[config.mk]
export PLATFORM = ihp-sg13g2
export DESIGN_NAME = add_path_arbiter_flat
export DESIGN_NICKNAME = d
export VERILOG_FILES = /design/src/rtl/add_path_arbiter_if.sv /design/src/rtl/add_path_arbiter.sv /design/src/flat_wrapper.sv
export SDC_FILE = /design/constraint.sdc
export NUM_CORES = 1
export LEC_CHECK = 0
export ABC_AREA = 1
export ABC_CLOCK_PERIOD_IN_PS = 1000
export BUFFER_PORTS_ARGS = -buffer_cell sg13g2_buf_2
export CAP_MARGIN = 20
export CORE_ASPECT_RATIO = 1.5
export CORE_MARGIN = 20
export CORE_UTILIZATION = 47
export DETAILED_ROUTE_END_ITERATION = 6
export PLACE_DENSITY_LB_ADDON = 0.05
export SLEW_MARGIN = 5
export SYNTH_ARGS = -nofsm -noshare
export SYNTH_HDL_FRONTEND = slang
export SYNTH_SLANG_ARGS = --single-unit
[constraint.sdc]
create_clock -name clk -period 1 [get_ports clk]
set_input_delay 0 -clock clk [delete_from_list [all_inputs] [get_ports clk]]
set_output_delay 0 -clock clk [all_outputs]
set_load 0.1 [all_outputs]
[src/rtl/add_path_arbiter_if.sv]
// add_path_arbiter_if
//   Bundles the requester-facing and datapath-facing signals of
//   add_path_arbiter.
//   master : arbiter view (drives grants, results and the datapath controls)
//   slave  : environment view (requesters plus the Add_Path datapath)
//   Requester side : req[1:0], sign0/1, mat_A0/B0/A1/B1 (64b),
//                    gnt[1:0], done[1:0], result (160b), err
//   Datapath side  : path_mat_A/B (64b), path_sign, path_add_en, path_rst,
//                    path_mat_out (160b), path_finish
interface add_path_arbiter_if;
   logic [1:0]   req;
   logic         sign0;
   logic         sign1;
   logic [63:0]  mat_A0;
   logic [63:0]  mat_B0;
   logic [63:0]  mat_A1;
   logic [63:0]  mat_B1;
   logic [1:0]   gnt;
   logic [1:0]   done;
   logic [159:0] result;
   logic         err;
   logic [63:0]  path_mat_A;
   logic [63:0]  path_mat_B;
   logic         path_sign;
   logic         path_add_en;
   logic         path_rst;
   logic [159:0] path_mat_out;
   logic         path_finish;

   modport master (
      input  req, sign0, sign1, mat_A0, mat_B0, mat_A1, mat_B1,
      input  path_mat_out, path_finish,
      output gnt, done, result, err,
      output path_mat_A, path_mat_B, path_sign, path_add_en, path_rst
   );

   modport slave (
      output req, sign0, sign1, mat_A0, mat_B0, mat_A1, mat_B1,
      output path_mat_out, path_finish,
      input  gnt, done, result, err,
      input  path_mat_A, path_mat_B, path_sign, path_add_en, path_rst
   );
endinterface

[src/rtl/add_path_arbiter.sv]
// add_path_arbiter
//   Shares one Add_Path 4x4 matrix add/subtract datapath between two
//   requesters. Round-robin arbitration, operand/sign latching, datapath
//   clear + start, wait for finish, result capture and a one-cycle done.
//
//   Ports:
//     clk  : sole clock, rising edge
//     rst  : synchronous reset, active-low
//     bus  : add_path_arbiter_if.master (requester and datapath signals)
//
//   Parameter:
//     TIMEOUT_CYCLES : WAIT cycles before abort (only with the timeout build)
//
//   Build option:
//     ADD_ARB_TIMEOUT_EN : when defined, a WAIT down-counter aborts a stuck
//                          operation with done + err; otherwise WAIT holds
//                          until path_finish and err is tied low.
//
//   state | meaning
//   ------+----------------------------------------------------------
//   IDLE  | sample req, pick winner, latch its operands and sign
//   CLR   | path_rst high for one cycle, grant asserted
//   START | path_add_en high for one cycle
//   WAIT  | wait for path_finish, capture path_mat_out
//   DONE  | done pulse to winner, update round-robin pointer
module add_path_arbiter #(
   parameter int unsigned TIMEOUT_CYCLES = 8
) (
   input  logic                clk,
   input  logic                rst,
   add_path_arbiter_if.master  bus
);

   typedef enum logic [2:0] {
      ST_IDLE  = 3'd0,
      ST_CLR   = 3'd1,
      ST_START = 3'd2,
      ST_WAIT  = 3'd3,
      ST_DONE  = 3'd4
   } state_t;

   state_t        state_q;
   state_t        state_d;
   logic          pick;
   logic          winner_q;
   logic          last_gnt_q;
   logic [63:0]   path_a_q;
   logic [63:0]   path_b_q;
   logic          path_sign_q;
   logic [159:0]  result_q;
   logic          wait_abort;
   logic [1:0]    winner_onehot;

   if (TIMEOUT_CYCLES == 0) begin : g_bad_timeout
      $error("TIMEOUT_CYCLES must be at least 1");
   end

`ifdef ADD_ARB_TIMEOUT_EN
   localparam int unsigned TMO_W = (TIMEOUT_CYCLES > 1) ? $clog2(TIMEOUT_CYCLES) : 1;

   logic [TMO_W-1:0] tmo_cnt_q;
   logic             timed_out_q;

   // Loaded in START so the first WAIT cycle sees TIMEOUT_CYCLES-1; the
   // terminal count is therefore reached in the last allowed WAIT cycle.
   always_ff @(posedge clk) begin
      if (!rst) begin
         tmo_cnt_q   <= '0;
         timed_out_q <= 1'b0;
      end else if (state_q == ST_START) begin
         tmo_cnt_q   <= TMO_W'(TIMEOUT_CYCLES - 1);
         timed_out_q <= 1'b0;
      end else if (state_q == ST_WAIT) begin
         if (!bus.path_finish && (tmo_cnt_q == '0)) begin
            timed_out_q <= 1'b1;
         end else begin
            tmo_cnt_q <= tmo_cnt_q - TMO_W'(1);
         end
      end
   end

   // finish has priority over the terminal count
   assign wait_abort = (tmo_cnt_q == '0) && !bus.path_finish;
   assign bus.err    = (state_q == ST_DONE) && timed_out_q;
`else
   assign wait_abort = 1'b0;
   assign bus.err    = 1'b0;
`endif

   // Single request wins outright; on a tie the side not served last wins.
   always_comb begin
      pick = 1'b0;
      case (bus.req)
         2'b10:   pick = 1'b1;
         2'b11:   pick = ~last_gnt_q;
         default: pick = 1'b0;
      endcase
   end

   always_ff @(posedge clk) begin
      if (!rst) begin
         state_q <= ST_IDLE;
      end else begin
         state_q <= state_d;
      end
   end

   always_comb begin
      state_d = state_q;
      case (state_q)
         ST_IDLE:  if (|bus.req) state_d = ST_CLR;
         ST_CLR:   state_d = ST_START;
         ST_START: state_d = ST_WAIT;
         ST_WAIT:  if (bus.path_finish || wait_abort) state_d = ST_DONE;
         ST_DONE:  state_d = ST_IDLE;
         default:  state_d = ST_IDLE;
      endcase
   end

   always_ff @(posedge clk) begin
      if (!rst) begin
         winner_q    <= 1'b0;
         last_gnt_q  <= 1'b1;
         path_a_q    <= '0;
         path_b_q    <= '0;
         path_sign_q <= 1'b0;
         result_q    <= '0;
      end else begin
         if ((state_q == ST_IDLE) && (|bus.req)) begin
            winner_q    <= pick;
            path_a_q    <= pick ? bus.mat_A1 : bus.mat_A0;
            path_b_q    <= pick ? bus.mat_B1 : bus.mat_B0;
            path_sign_q <= pick ? bus.sign1  : bus.sign0;
         end
         if ((state_q == ST_WAIT) && bus.path_finish) begin
            result_q <= bus.path_mat_out;
         end
         if (state_q == ST_DONE) begin
            last_gnt_q <= winner_q;
         end
      end
   end

   assign winner_onehot   = winner_q ? 2'b10 : 2'b01;
   assign bus.gnt         = (state_q != ST_IDLE) ? winner_onehot : 2'b00;
   assign bus.done        = (state_q == ST_DONE) ? winner_onehot : 2'b00;
   assign bus.result      = result_q;
   assign bus.path_mat_A  = path_a_q;
   assign bus.path_mat_B  = path_b_q;
   assign bus.path_sign   = path_sign_q;
   assign bus.path_add_en = (state_q == ST_START);
   // Keep the datapath in reset for as long as the arbiter itself is.
   assign bus.path_rst    = ~rst | (state_q == ST_CLR);

endmodule
[src/flat_wrapper.sv]
// flat-port wrapper written by rule: the top's interface ports become plain ports
module add_path_arbiter_flat 
#(
   parameter int unsigned TIMEOUT_CYCLES = 8
)
  (clk, rst, bus_req, bus_sign0, bus_sign1, bus_mat_A0, bus_mat_B0, bus_mat_A1, bus_mat_B1, bus_path_mat_out, bus_path_finish, bus_gnt, bus_done, bus_result, bus_err, bus_path_mat_A, bus_path_mat_B, bus_path_sign, bus_path_add_en, bus_path_rst);
  add_path_arbiter_if bus_i ();
  input  logic clk;
  input  logic rst;
  input wire logic [$bits(bus_i.req)-1:0] bus_req;
  input wire logic [$bits(bus_i.sign0)-1:0] bus_sign0;
  input wire logic [$bits(bus_i.sign1)-1:0] bus_sign1;
  input wire logic [$bits(bus_i.mat_A0)-1:0] bus_mat_A0;
  input wire logic [$bits(bus_i.mat_B0)-1:0] bus_mat_B0;
  input wire logic [$bits(bus_i.mat_A1)-1:0] bus_mat_A1;
  input wire logic [$bits(bus_i.mat_B1)-1:0] bus_mat_B1;
  input wire logic [$bits(bus_i.path_mat_out)-1:0] bus_path_mat_out;
  input wire logic [$bits(bus_i.path_finish)-1:0] bus_path_finish;
  output wire logic [$bits(bus_i.gnt)-1:0] bus_gnt;
  output wire logic [$bits(bus_i.done)-1:0] bus_done;
  output wire logic [$bits(bus_i.result)-1:0] bus_result;
  output wire logic [$bits(bus_i.err)-1:0] bus_err;
  output wire logic [$bits(bus_i.path_mat_A)-1:0] bus_path_mat_A;
  output wire logic [$bits(bus_i.path_mat_B)-1:0] bus_path_mat_B;
  output wire logic [$bits(bus_i.path_sign)-1:0] bus_path_sign;
  output wire logic [$bits(bus_i.path_add_en)-1:0] bus_path_add_en;
  output wire logic [$bits(bus_i.path_rst)-1:0] bus_path_rst;
  assign bus_i.req = bus_req;
  assign bus_i.sign0 = bus_sign0;
  assign bus_i.sign1 = bus_sign1;
  assign bus_i.mat_A0 = bus_mat_A0;
  assign bus_i.mat_B0 = bus_mat_B0;
  assign bus_i.mat_A1 = bus_mat_A1;
  assign bus_i.mat_B1 = bus_mat_B1;
  assign bus_i.path_mat_out = bus_path_mat_out;
  assign bus_i.path_finish = bus_path_finish;
  assign bus_gnt = bus_i.gnt;
  assign bus_done = bus_i.done;
  assign bus_result = bus_i.result;
  assign bus_err = bus_i.err;
  assign bus_path_mat_A = bus_i.path_mat_A;
  assign bus_path_mat_B = bus_i.path_mat_B;
  assign bus_path_sign = bus_i.path_sign;
  assign bus_path_add_en = bus_i.path_add_en;
  assign bus_path_rst = bus_i.path_rst;
  add_path_arbiter #(.TIMEOUT_CYCLES(TIMEOUT_CYCLES)) u_core (.clk(clk), .rst(rst), .bus(bus_i));
endmodule
Word level (Yosys, flattened, before mapping)

Cells that the tools add are included.

Equality and inequality tests: 8
Multiplexer cells: 10
Bitwise logic cells: 3
Reductions and logical operators: 6

Operator list:

| kind                 | count |
|---|---|
| $mux W64             | 2 |
| $pmux W3 S4          | 1 |
| $eq A3 B2 Y1 const B | 2 |
| $mux W2              | 3 |
| $mux W3              | 2 |
| $eq A2 B2 Y1 const B | 2 |
| $eq A3 B1 Y1 const B | 1 |
| $eq A3 B3 Y1 const B | 1 |
| $logic_not A3 Y1     | 1 |
| $reduce_bool A3 Y1   | 1 |
| $logic_and A1 B1 Y1  | 2 |
| $ne A2 B1 Y1 const B | 1 |
| $ne A2 B2 Y1 const B | 1 |
| $not A1 Y1           | 2 |
| $pmux W1 S2          | 1 |
| $reduce_and A2 Y1    | 1 |
| $reduce_or A2 Y1     | 1 |
| $mux W1              | 1 |
| $or A1 B1 Y1         | 1 |

Register bits after elaboration: 294
Output and inout port bits: 296
Logic and storage cells: 34

Logic depth before layout (Yosys ltp)

Gate-level depths: netlist of the first run.

Depth in word-level cells: 3
Mapped depth: 10
Gate-level depth less buffers: 7

Worst setup path before layout of the first run

OpenSTA, ideal clock, no wires.

Path kind: reg2out
Start: reg u_core.state_q[1]
End: out bus_done[0]
Arrival time: 1042 ps
Path slack: -42 ps
Stages on the path, launching flop included: 5
Path buffers: 1
Path through: dfrbpq_1 > buf_8 > inv_2 > nand3_1 > nor2_1

Cells in the longest elaborated chain, start to end: 2

RTL lines:

| what                   | RTL line                | RTL |
|---|---|---|
| from (decl)            | add_path_arbiter.sv:42  | `state_t state_q;` |
| from (signal assigned) | add_path_arbiter.sv:104 | `state_q <= state_d;` |
| $eq A3 B3 Y1           | add_path_arbiter.sv:146 | `assign bus.done = (state_q == ST_DONE) ? winner_onehot : 2'b00;` |
| $mux W2                | add_path_arbiter.sv:146 |  |
| to (decl)              | flat_wrapper.sv:20      | `output wire logic [$bits(bus_i.done)-1:0] bus_done;` |

Every way passes these cells.

Worst setup path in the final report of the first run

Start: reg u_core.state_q[0]
End: reg u_core.result_q[42] (netlist: u_core.bus.result[42])

Cells in the longest elaborated chain, start to end: 2

RTL lines:

| what                 | RTL line                | RTL |
|---|---|---|
| $eq A3 B2 Y1         | add_path_arbiter.sv:135 | `if ((state_q == ST_WAIT) && bus.path_finish) begin` |
| $logic_and A1 B1 Y1  | add_path_arbiter.sv:135 |  |
| to (signal assigned) | add_path_arbiter.sv:136 | `result_q <= bus.path_mat_out;` |
| to (decl)            | add_path_arbiter.sv:50  | `logic [159:0] result_q;` |

Every way passes these cells.
A chain may end at the register's enable or synchronous reset.

==> qor.csv, run 1 <==
metric;value;unit
post-synth cell types;23;
Clock Path Buffers;3;
Reg clk slew, reported paths;0.02;ns
Cell Count Post-Placement;3488;
status;complete, but fails checks;
Tcrit/Tclk final;110;%
routability cong.;0.655;
H-Tree Depth;3;
Pleak;1.48;uW
final setup margin;-0.103;ns
hold depth;5;
critical path required time;1.15;ns
Remaining DRCs;0;
Skew-Pair Late Insertion Delay;0.27;ns
HPWL Detailed;78.0;mm
flops & latches, synth;294;
Least-Margin Pin Slew;0.260;ns
Buffers on Ports;717;
ranking of synthesized cells by area;dfrbpq_1, nand2_1, nor2_1, nand4_1, inv_1;
Via density;5.46;
antenna cells;0;
Overflow after GRT;0;
Final min period;1.10;ns
Crit-path slowest cell;dfrbpq_2;
CP Class;reg2reg;
drt wl/cell;31.0;um
critical path depth;9;
Yosys warning count;1;
failing checks;setup timing;
worst hold margin;0.0260;ns
Setup crit end kind;register;
cts bufs inserted;46;
Detail Route Metal3 WL;56.4;mm
Critical Path Max Stage Delay;0.21;ns
I/O pin cnt;719;
crit path max fanout;7;
first-pass GRT wire length;162;mm
Worst Hold Class;in2reg;
maximum VDD drop;31900;uV
area of the multi-input gates;14700;um^2
CP Buf/Inv Count;5;
Starting Density;47.7;%
delay-heaviest family, CP;buffers and inverters;
final non-filler cell total;3978;
sequential-to-total area share from yosys stat;44.4;%
cells along the critical path;inv_4 > nor2_2 > buf_8 > buf_16 > buf_2 > buf_8 > nand4_1 > nand2_1 > nor2_1;
Cells after Synth;2336;
1st-pass router iterations;5;
Metal2 WL;55.9;mm
final design utilization;80.7;%
max layer used;Metal5;
fin. max-slew vios;0;
setup repair after global routing missed its margin;true;
pin count of the biggest net entering global routing;9;
max-fanout violation count;0;
Cell Area, Synth;32400;um^2
clk root buf;buf_16;
Worst R2R Setup Slack;-0.10;ns
FMAX;907;MHz
Reg2Reg Depth;9;
Die Area;92000;um^2
clk sinks;294;
vias;21700;
row count;84;
post-synth top area cell;dfrbpq_1;
Metal4 routed WL;10.6;mm
area grow syn2layout;69.3;%
Fin. Hold Viols;0;
total length of routed wires;123;mm
fraction of layout cells with a size suffix above 1;42.1;%
global-route usage over all layers;15.6;%
average cell area after synthesis;13.9;um^2
drt first-iter violations;1930;
CTS tree;done;
top cell type's share of synthesized area;44.4;%
cell mode on critical path;buf_8;
DRT antenna net count;0;
CP Data Arrival Time;1.26;ns
tap cell count;0;
Core ar.;68000;um^2
normalized max-slew margin;89.6;%
Pwr Density;745;nW/um^2
max cap viols;0;
initial antenna violation count;0;
final-layout fill cell count;2420;
critical path startpoint category;register;
Die Span Y;362;um
pre-CTS WS;-0.118;ns
setup violators final;242;
Die W;254;um
vias in the first global route;21100;
register area;14400;um^2
skew final;0.00823;ns
fin nets;4399;
-- synth_stat cells --
master    number
nand2_1      715
nand2b_1       1
nor2_1       357
a21oi_1        3
nor2_2       102
nand3_1        2
buf_8         18
nor2b_2      111
dfrbpq_1     294
nor2b_1       20
and2_1         1
buf_2         55
buf_1         44
inv_1        296
buf_16        32
tielo          1
inv_2          2
tiehi          1
nor3_1         1
nand2_2      101
buf_4         18
o21ai_1        1
nand4_1      160
-- area by class of cell --
class,count,area share [%]
repair buffers,1466,36.0
multi-input cells,1575,26.7
flip-flops and latches,294,26.3
clock buffers,49,4.05
tie cells,295,3.90
inverters,298,3.01
clock inverters,1,0.0132
-- worst register-to-register path: stages (launching register included) --
cell and delay [ns]:
dfrbpq_2 0.21, inv_4 0.03, nor2_2 0.10, buf_8 0.10
buf_16 0.08, buf_2 0.10, buf_8 0.09, nand4_1 0.13
nand2_1 0.09, nor2_1 0.06
-- cells in the final DEF, fill, tap and decap left out, types with 117 or more instances in the layout --
cell type | synthesis | final
buf_1 | 44 | 124
buf_16 | 32 | 117
buf_2 | 55 | 778
dfrbpq_1 | 294 | 290
dlygate4sd3_1 | 0 | 390
inv_1 | 296 | 294
nand2_1 | 715 | 496
nand2_2 | 101 | 320
nand4_1 | 160 | 160
nor2_1 | 357 | 236
nor2_2 | 102 | 223
nor2b_2 | 111 | 118
tiehi | 1 | 294
-- logic make-up after synthesis --
logic type,count (synthesis),share of synthesized area [%]
AOI/OAI and AO/OA,4,0.112
buffers and inverters,465,14.1
DFF,294,44.4
other,2,0.0448
and+or+nand+nor,1571,41.3
-- per-layer routing --
metal,vias up,global-route usage (%)
Metal5,-,0.176
Metal4,48,1.25
Metal3,1371,26.6
Metal2,10100,35.2
Metal1,10200,-
-- path summary, 6_finish.rpt --
path / startpoint / endpoint
min: bus_mat_A0[2] / u_core.bus.path_mat_A[2]
max reg2reg: u_core.state_q[0] / u_core.bus.result[42]
max: u_core.state_q[0] / u_core.bus.result[42]
min reg2reg: u_core.bus.result[155] / u_core.bus.result[155]
-- per-stage QoR --
stage | TNS (ns) | power [uW] | area, um^2
3_5_place_dp | -10.07 | 26700 | 42400
3_3_place_gp | -1.92 | 26600 | 42400
4_1_cts | -1.21 | 38800 | 51600
2_1_floorplan | 0 | 24200 | 34500
6_report | -6.44 | 40900 | 54900
5_1_grt | -26.22 | 41900 | 54900
-- timing repair --
item                                    in CTS  in global routing
endpoints found under the setup margin     278                296
cloned                                       0                  0
setup buffers                               16                 39
pin swaps                                   14                134
gates resized for setup                     77                487
endpoints found under the hold margin      267                  2
hold buffers                               388                  2
-- registers in the layout, indices dropped and copies added (netlist names) --
signal and count:
u_core.bus.path_sign 1, u_core.state_q 3, u_core.bus.result 160, u_core.last_gnt_q 1, u_core.bus.path_mat_A 64, u_core.winner_q 1, u_core.bus.path_mat_B 64
-- where the power goes --
group          total [uW]  switching (uW)  internal, uW
Clock               10900            3760          7130
Sequential          17500             396         17200
Combinational       12400            7470          4950
No activity file was read; power rests on OpenSTA's default activity.
==> run 2, diff against run 1 <==
--- a/config.mk
+++ b/config.mk
@@ -13,7 +13,7 @@
 export CORE_MARGIN = 20
 export CORE_UTILIZATION = 47
 export DETAILED_ROUTE_END_ITERATION = 6
-export PLACE_DENSITY_LB_ADDON = 0.05
+export PLACE_DENSITY = 0.89
 export SLEW_MARGIN = 5
 export SYNTH_ARGS = -nofsm -noshare
 export SYNTH_HDL_FRONTEND = slang
==> run 2 against run 1 <==
  * The run ends with DRC, setup timing unresolved
  * Total power up 5.4%
  * First-iteration DRC count up 120%
  * Setup slack worse by 0.19 ns
  * Die area unchanged
  * Utilization up 1.7 points
  * Sequential power about the same
  * Global-route usage up 5.3 points
  * Register-to-register slack worse by 0.19 ns
==> qor.csv, run 2 (synthesis gave the netlist of run 1 again) <==
metric;value;unit;change
status;complete, but fails checks;;
failing checks;DRC, setup timing;;
fin. max-slew vios;0;;unchanged
Reg power frac;41.2;%;-1.7 points
Die W;254;um;unchanged
pin count of the biggest net entering global routing;9;;unchanged
first-pass GRT wire length;211;mm;+30%
Reg clk slew, reported paths;0.03;ns;about the same
Overflow after GRT;0;;unchanged
Finished Cell Area;56000;um^2;+2.1%
FMAX;775;MHz;-14%
setup violators final;290;;+20%
DP Area;42500;um^2;+0.16%
critical path required time;1.17;ns;+0.02 ns
setup repair after global routing missed its margin;true;;
Core ar.;68000;um^2;unchanged
Least-Margin Pin Slew;0.295;ns;+0.0348 ns
normalized max-slew margin;88.2;%;-1.4 points
Worst R2R Setup Slack;-0.29;ns;-0.19 ns
commonest cells after routing, fill and taps aside;buf_2, nand2_1, nor2_2;;
Metal2 WL;63.7;mm;+14%
HPWL Detailed;83.6;mm;+7.1%
tap cell count;0;;unchanged
Setup crit end kind;register;;
max reg flops;160;;unchanged
Remaining DRCs;2;;+2
final setup margin;-0.290;ns;-0.187 ns
Via density;6.83;;+25%
1st-pass router iterations;7;;+2
clk sinks;294;;unchanged
vias in the first global route;24000;;+14%
row count;84;;unchanged
Worst Hold Class;in2reg;;
clk root buf;buf_16;;
drt wl/cell;45.3;um;+46%
Fin. Hold Viols;0;;unchanged
combinational group share of total power;32.6;%;+2.2 points
Clock Path Buffers;3;;unchanged
H-Tree Depth;3;;unchanged
Pwr Density;768;nW/um^2;+3.2%
antenna cells;0;;unchanged
routability cong.;0.684;;+4.5%
sw frac;31.4;%;+3.0 points
Metal4 routed WL;34.5;mm;+220%
Pleak;1.59;uW;+8.0%
Starting Density;47.7;%;unchanged
Tcrit/Tclk final;129;%;+19 points
Final min period;1.29;ns;+0.187 ns
drt first-iter violations;4153;;+120%
Clock power frac;26.3;%;-0.4 points
vias;27100;;+25%
Buffers on Ports;717;;unchanged
Psw;13500;uW;+16%
max-fanout violation count;0;;unchanged
fin nets;4388;;-0.25%
Detail Route Metal3 WL;77.0;mm;+37%
initial antenna violation count;0;;unchanged
Power Internal;29500;uW;+1.0%
fraction of layout cells with a size suffix above 1;47.2;%;+5.1 points
CP Class;reg2reg;;
Die Area;92000;um^2;unchanged
max cap viols;0;;unchanged
area grow syn2layout;73.0;%;
TNS Setup;-39.94;ns;-33.50 ns
total length of routed wires;180;mm;+45%
Skew-Pair Late Insertion Delay;0.30;ns;+0.03 ns
cts bufs inserted;46;;unchanged
DRT antenna net count;0;;unchanged
Die Span Y;362;um;unchanged
critical path startpoint category;register;;
skew final;0.0155;ns;+0.00731 ns
CP Data Arrival Time;1.46;ns;+0.20 ns
crit path max fanout;7;;unchanged
I/O pin cnt;719;;unchanged
CTS tree;done;;
global-route usage over all layers;20.8;%;+5.3 points
leading cell type in the layout, fill and taps excluded;buf_2;;
maximum VDD drop;15300;uV;-52%
==> run 2: cell count changes in the layout (fill, tap and decap cells not counted), moves of 5 or more <==
cell and delta:
buf_1 +16, buf_16 +29, buf_2 -9, buf_4 +5, buf_8 -7, dlygate4sd3_1 -45
nand2_1 -38, nand2_2 +38, nor2_1 -139, nor2_2 +139
==> run 2: per-stage QoR <==
stage               total power [uW]  hold slack, ns  cells  setup WS (ns)  util (%)
floorplan                      24200           0.174   2629       0.000605         -
global placement               26600           0.242   3514        -0.0477      62.4
detailed placement             26800           0.245   3517         -0.245      62.5
CTS                            39100        0.000225   3927        -0.0770      76.0
global route                   43600         0.00638   3967         -0.263      82.4
finish                         43100          0.0242   3967         -0.290      82.4
==> run 2: routing by layer <==
metal	GRT usage [%]	vias up	part of all wire, %
Metal5	0.801	-	2.5
Metal2	45.7	12500	35
Metal4	5.41	466	19
Metal1	-	10200	-
Metal3	33.2	3909	43
==> run 2: timing repair <==
action / in CTS / in global routing
gates resized for setup: 169 / 659
hold buffers: 345 / 0
endpoints found under the setup margin: 273 / 298
setup buffers: 18 / 48
hold endpoints to repair: 232 / 0
pin swaps: 44 / 199
==> run 2: cell type report <==
class / instances / area, um^2
fill: 1575 / 11900
sequential: 294 / 14400
inverter: 298 / 1650
clock buffer: 49 / 2220
timing repair buffer: 1455 / 20300
clock inverter: 1 / 7.26
multi-input combinational: 1575 / 15300
tie: 295 / 2140
==> run 2: power by group through the flow <==
stage	clock [uW]	combinational (uW)	sequential [uW]
after floorplan	0	3600	20600
after global placement	0	9020	17600
after detailed placement	0	9190	17600
after CTS	10900	10700	17500
after global routing	11600	14200	17700
final	11300	14000	17700
==> run 2: worst paths after layout <==
kind                          start                endpoint  depth (start not counted)
max               u_core.state_q[2]    u_core.bus.result[7]                          9
min            bus_path_mat_out[16]   u_core.bus.result[16]                          5
max reg2reg       u_core.state_q[2]    u_core.bus.result[7]                          9
min reg2reg  u_core.bus.result[118]  u_core.bus.result[118]                          2
==> run 2: critical path, stage by stage, from the launching register on <==
cell and delay [ns]:
dfrbpq_2 0.20, buf_8 0.08, nor2_2 0.09, buf_8 0.12, buf_16 0.08, buf_16 0.07, buf_16 0.08, nand4_1 0.20
nand2_1 0.15, nor2_1 0.08
==> run 3, diff against run 2 <==
--- a/config.mk
+++ b/config.mk
@@ -11,9 +11,10 @@
 export CAP_MARGIN = 20
 export CORE_ASPECT_RATIO = 1.5
 export CORE_MARGIN = 20
-export CORE_UTILIZATION = 47
+export CORE_UTILIZATION = 48
+export CTS_BUF_LIST = sg13g2_buf_4 sg13g2_buf_8
 export DETAILED_ROUTE_END_ITERATION = 6
-export PLACE_DENSITY = 0.89
+export PLACE_DENSITY = 0.9
 export SLEW_MARGIN = 5
 export SYNTH_ARGS = -nofsm -noshare
 export SYNTH_HDL_FRONTEND = slang
==> run 3 against run 2 <==
  * The run ends with setup timing unresolved
  * Wire length up 4.8%
  * Via count grew 3.1%
  * Clock skew up 0.0021 ns
  * Setup slack lost 0.018 ns
  * Fmax fell by 1.4%
  * Sequential share of layout area shrank 0.34 points
  * Global-route usage is 2.1 points higher
  * Clock power down 36%
  * Sequential cell count is the same
  * Largest cell class unchanged
==> qor.csv, run 3 (synthesis gave the netlist of run 1 again) <==
metric;value;unit;change
hold depth;5;;unchanged
clk root buf;buf_8;;
crit path max fanout;8;;+1
fin. max-slew vios;0;;unchanged
Clock Path Buffers;3;;unchanged
pin count of the biggest net entering global routing;9;;unchanged
worst hold start;bus_path_mat_out[1];;
Worst R2R Setup Slack;-0.31;ns;-0.02 ns
Buffers on Ports;717;;unchanged
final-layout fill cell count;1463;;-7.1%
skew final;0.0176;ns;+0.00206 ns
area grow syn2layout;75.2;%;
final non-filler cell total;4038;;+1.8%
Die Span Y;358;um;-0.93%
Core ar.;66400;um^2;-2.3%
antenna cells;0;;unchanged
leading cell type in the layout, fill and taps excluded;buf_2;;
combinational group share of total power;37.3;%;+4.7 points
HPWL Detailed;84.2;mm;+0.77%
Die W;252;um;-0.88%
routability cong.;0.706;;+3.1%
Via density;6.91;;+1.3%
1st-pass router iterations;6;;-1
status;complete, but fails checks;;
Reg2Reg Depth;9;;unchanged
setup violators final;298;;+2.8%
Worst Hold Class;in2reg;;
Setup crit end kind;register;;
final setup margin;-0.308;ns;-0.0185 ns
Hold Path Sink;u_core.bus.result[1];;
drt first-iter violations;5152;;+24%
failing checks;setup timing;;
row count;83;;-1.2%
Pwr Density;701;nW/um^2;-8.8%
vias in the first global route;25000;;+4.2%
max cap viols;0;;unchanged
normalized max-slew margin;88.1;%;-0.13 points
setup repair after global routing missed its margin;true;;
CP Data Arrival Time;1.51;ns;+0.05 ns
fraction of layout cells with a size suffix above 1;48.0;%;+0.81 points
critical path required time;1.20;ns;+0.03 ns
I/O pin cnt;719;;unchanged
clk sinks;294;;unchanged
tap cell count;0;;unchanged
Overflow after GRT;0;;unchanged
CP Class;reg2reg;;
Skew-Pair Late Insertion Delay;0.32;ns;+0.02 ns
Reg clk slew, reported paths;0.04;ns;about the same
DRT antenna net count;0;;unchanged
Clock power frac;18.3;%;-8.0 points
CTS tree;done;;
H-Tree Depth;3;;unchanged
Least-Margin Pin Slew;0.298;ns;+0.00314 ns
Tcrit/Tclk final;131;%;+1.8 points
maximum VDD drop;29600;uV;+94%
cts bufs inserted;46;;unchanged
sw frac;33.5;%;+2.1 points
Remaining DRCs;0;;-2
Final min period;1.31;ns;+0.0185 ns
vias;27900;;+3.1%
worst r2r src;u_core.state_q[2];;
Fin. Hold Viols;0;;unchanged
TNS Setup;-40.59;ns;-0.652 ns
Pleak;1.45;uW;-9.2%
Psw;13300;uW;-1.4%
critical path startpoint category;register;;
max-fanout violation count;0;;unchanged
Cell Count Post-Placement;3504;;-0.37%
Reg power frac;44.5;%;+3.3 points
fin nets;4458;;+1.6%
Starting Density;48.8;%;+1.1 points
max reg flops;160;;unchanged
FMAX;764;MHz;-1.4%
initial antenna violation count;0;;unchanged
global-route usage over all layers;22.9;%;+2.1 points
total length of routed wires;188;mm;+4.8%
commonest cells after routing, fill and taps aside;buf_2, nand2_1, nor2_2;;
Die Area;90300;um^2;-1.8%
reg2reg end;u_core.bus.result[18];;
first-pass GRT wire length;225;mm;+6.6%
drt wl/cell;46.6;um;+2.9%
Power Internal;26500;uW;-10%
==> run 3: layout make-up <==
cell class	instances	area (um^2)	share of cell area, %
Tie cell	295	2140	3.77
Sequential cell	294	14400	25.4
Inverter	298	1640	2.89
Timing Repair Buffer	1525	21900	38.6
Clock buffer	49	1160	2.04
Multi-Input combinational cell	1575	15500	27.3
Clock inverter	2	10.9	0.0192
==> run 3: critical path, cell delays in order, from the launching register on <==
cell      delay, ns
dfrbpq_2       0.20
buf_2          0.08
nor2_2         0.10
buf_2          0.13
buf_8          0.09
buf_16         0.08
buf_8          0.08
nand4_1        0.22
nand2_1        0.14
nor2_2         0.06
==> run 3: power by group through the flow <==
stage,sequential [uW],clock [uW],combinational [uW]
after floorplan,20600,0,3600
after global placement,17600,0,8970
after detailed placement,17600,0,9150
after CTS,17500,6710,11700
after global routing,17700,7440,15000
final,17700,7270,14800
==> run 3: routing by layer <==
| layer | track usage (%) | part of all wire (%) | wire [um] |
|---|---|---|---|
| Metal3 | 36.8 | 42 | 79800 |
| Metal4 | 5.84 | 20 | 37700 |
| Metal2 | 49.7 | 34 | 64600 |
| Metal5 | 1.11 | 3.2 | 6090 |
==> run 3: what timing repair did <==
action                     CTS  global route
pin swaps                  126           197
hold buffers               406             0
hold endpoints to repair   278             0
gates resized for setup    415           520
setup endpoints to repair  296           298
setup buffers               42            47
==> run 3: per-stage QoR <==
step	utilization, %	hold slack (ns)	instance area (um^2)	setup slack [ns]	power [uW]
floorplan	-	0.174	34500	0.000605	24200
global placement	63.5	0.242	42200	-0.120	26500
detailed placement	63.6	0.244	42200	-0.212	26800
CTS	80.8	0.00190	53600	-0.122	35900
global route	85.5	0.0312	56800	-0.322	40100
finish	85.5	0.0717	56800	-0.308	39800
==> run 3: worst max-delay path by stage <==
| stage | endpoint | from | slack [ns] | cells past startpoint |
|---|---|---|---|---|
| finish | u_core.bus.result[18] | u_core.state_q[2] | -0.31 | 9 |
| global route | u_core.bus.result[18] | u_core.state_q[2] | -0.32 | 9 |
| detailed placement | u_core.bus.result[148] | u_core.state_q[2] | -0.21 | 9 |
| CTS | u_core.bus.result[152] | u_core.state_q[2] | -0.12 | 10 |
| global placement | u_core.bus.result[97] | u_core.state_q[2] | -0.12 | 8 |
| floorplan | u_core.bus.result[100] | u_core.state_q[0] | 0.0006 | 10 |
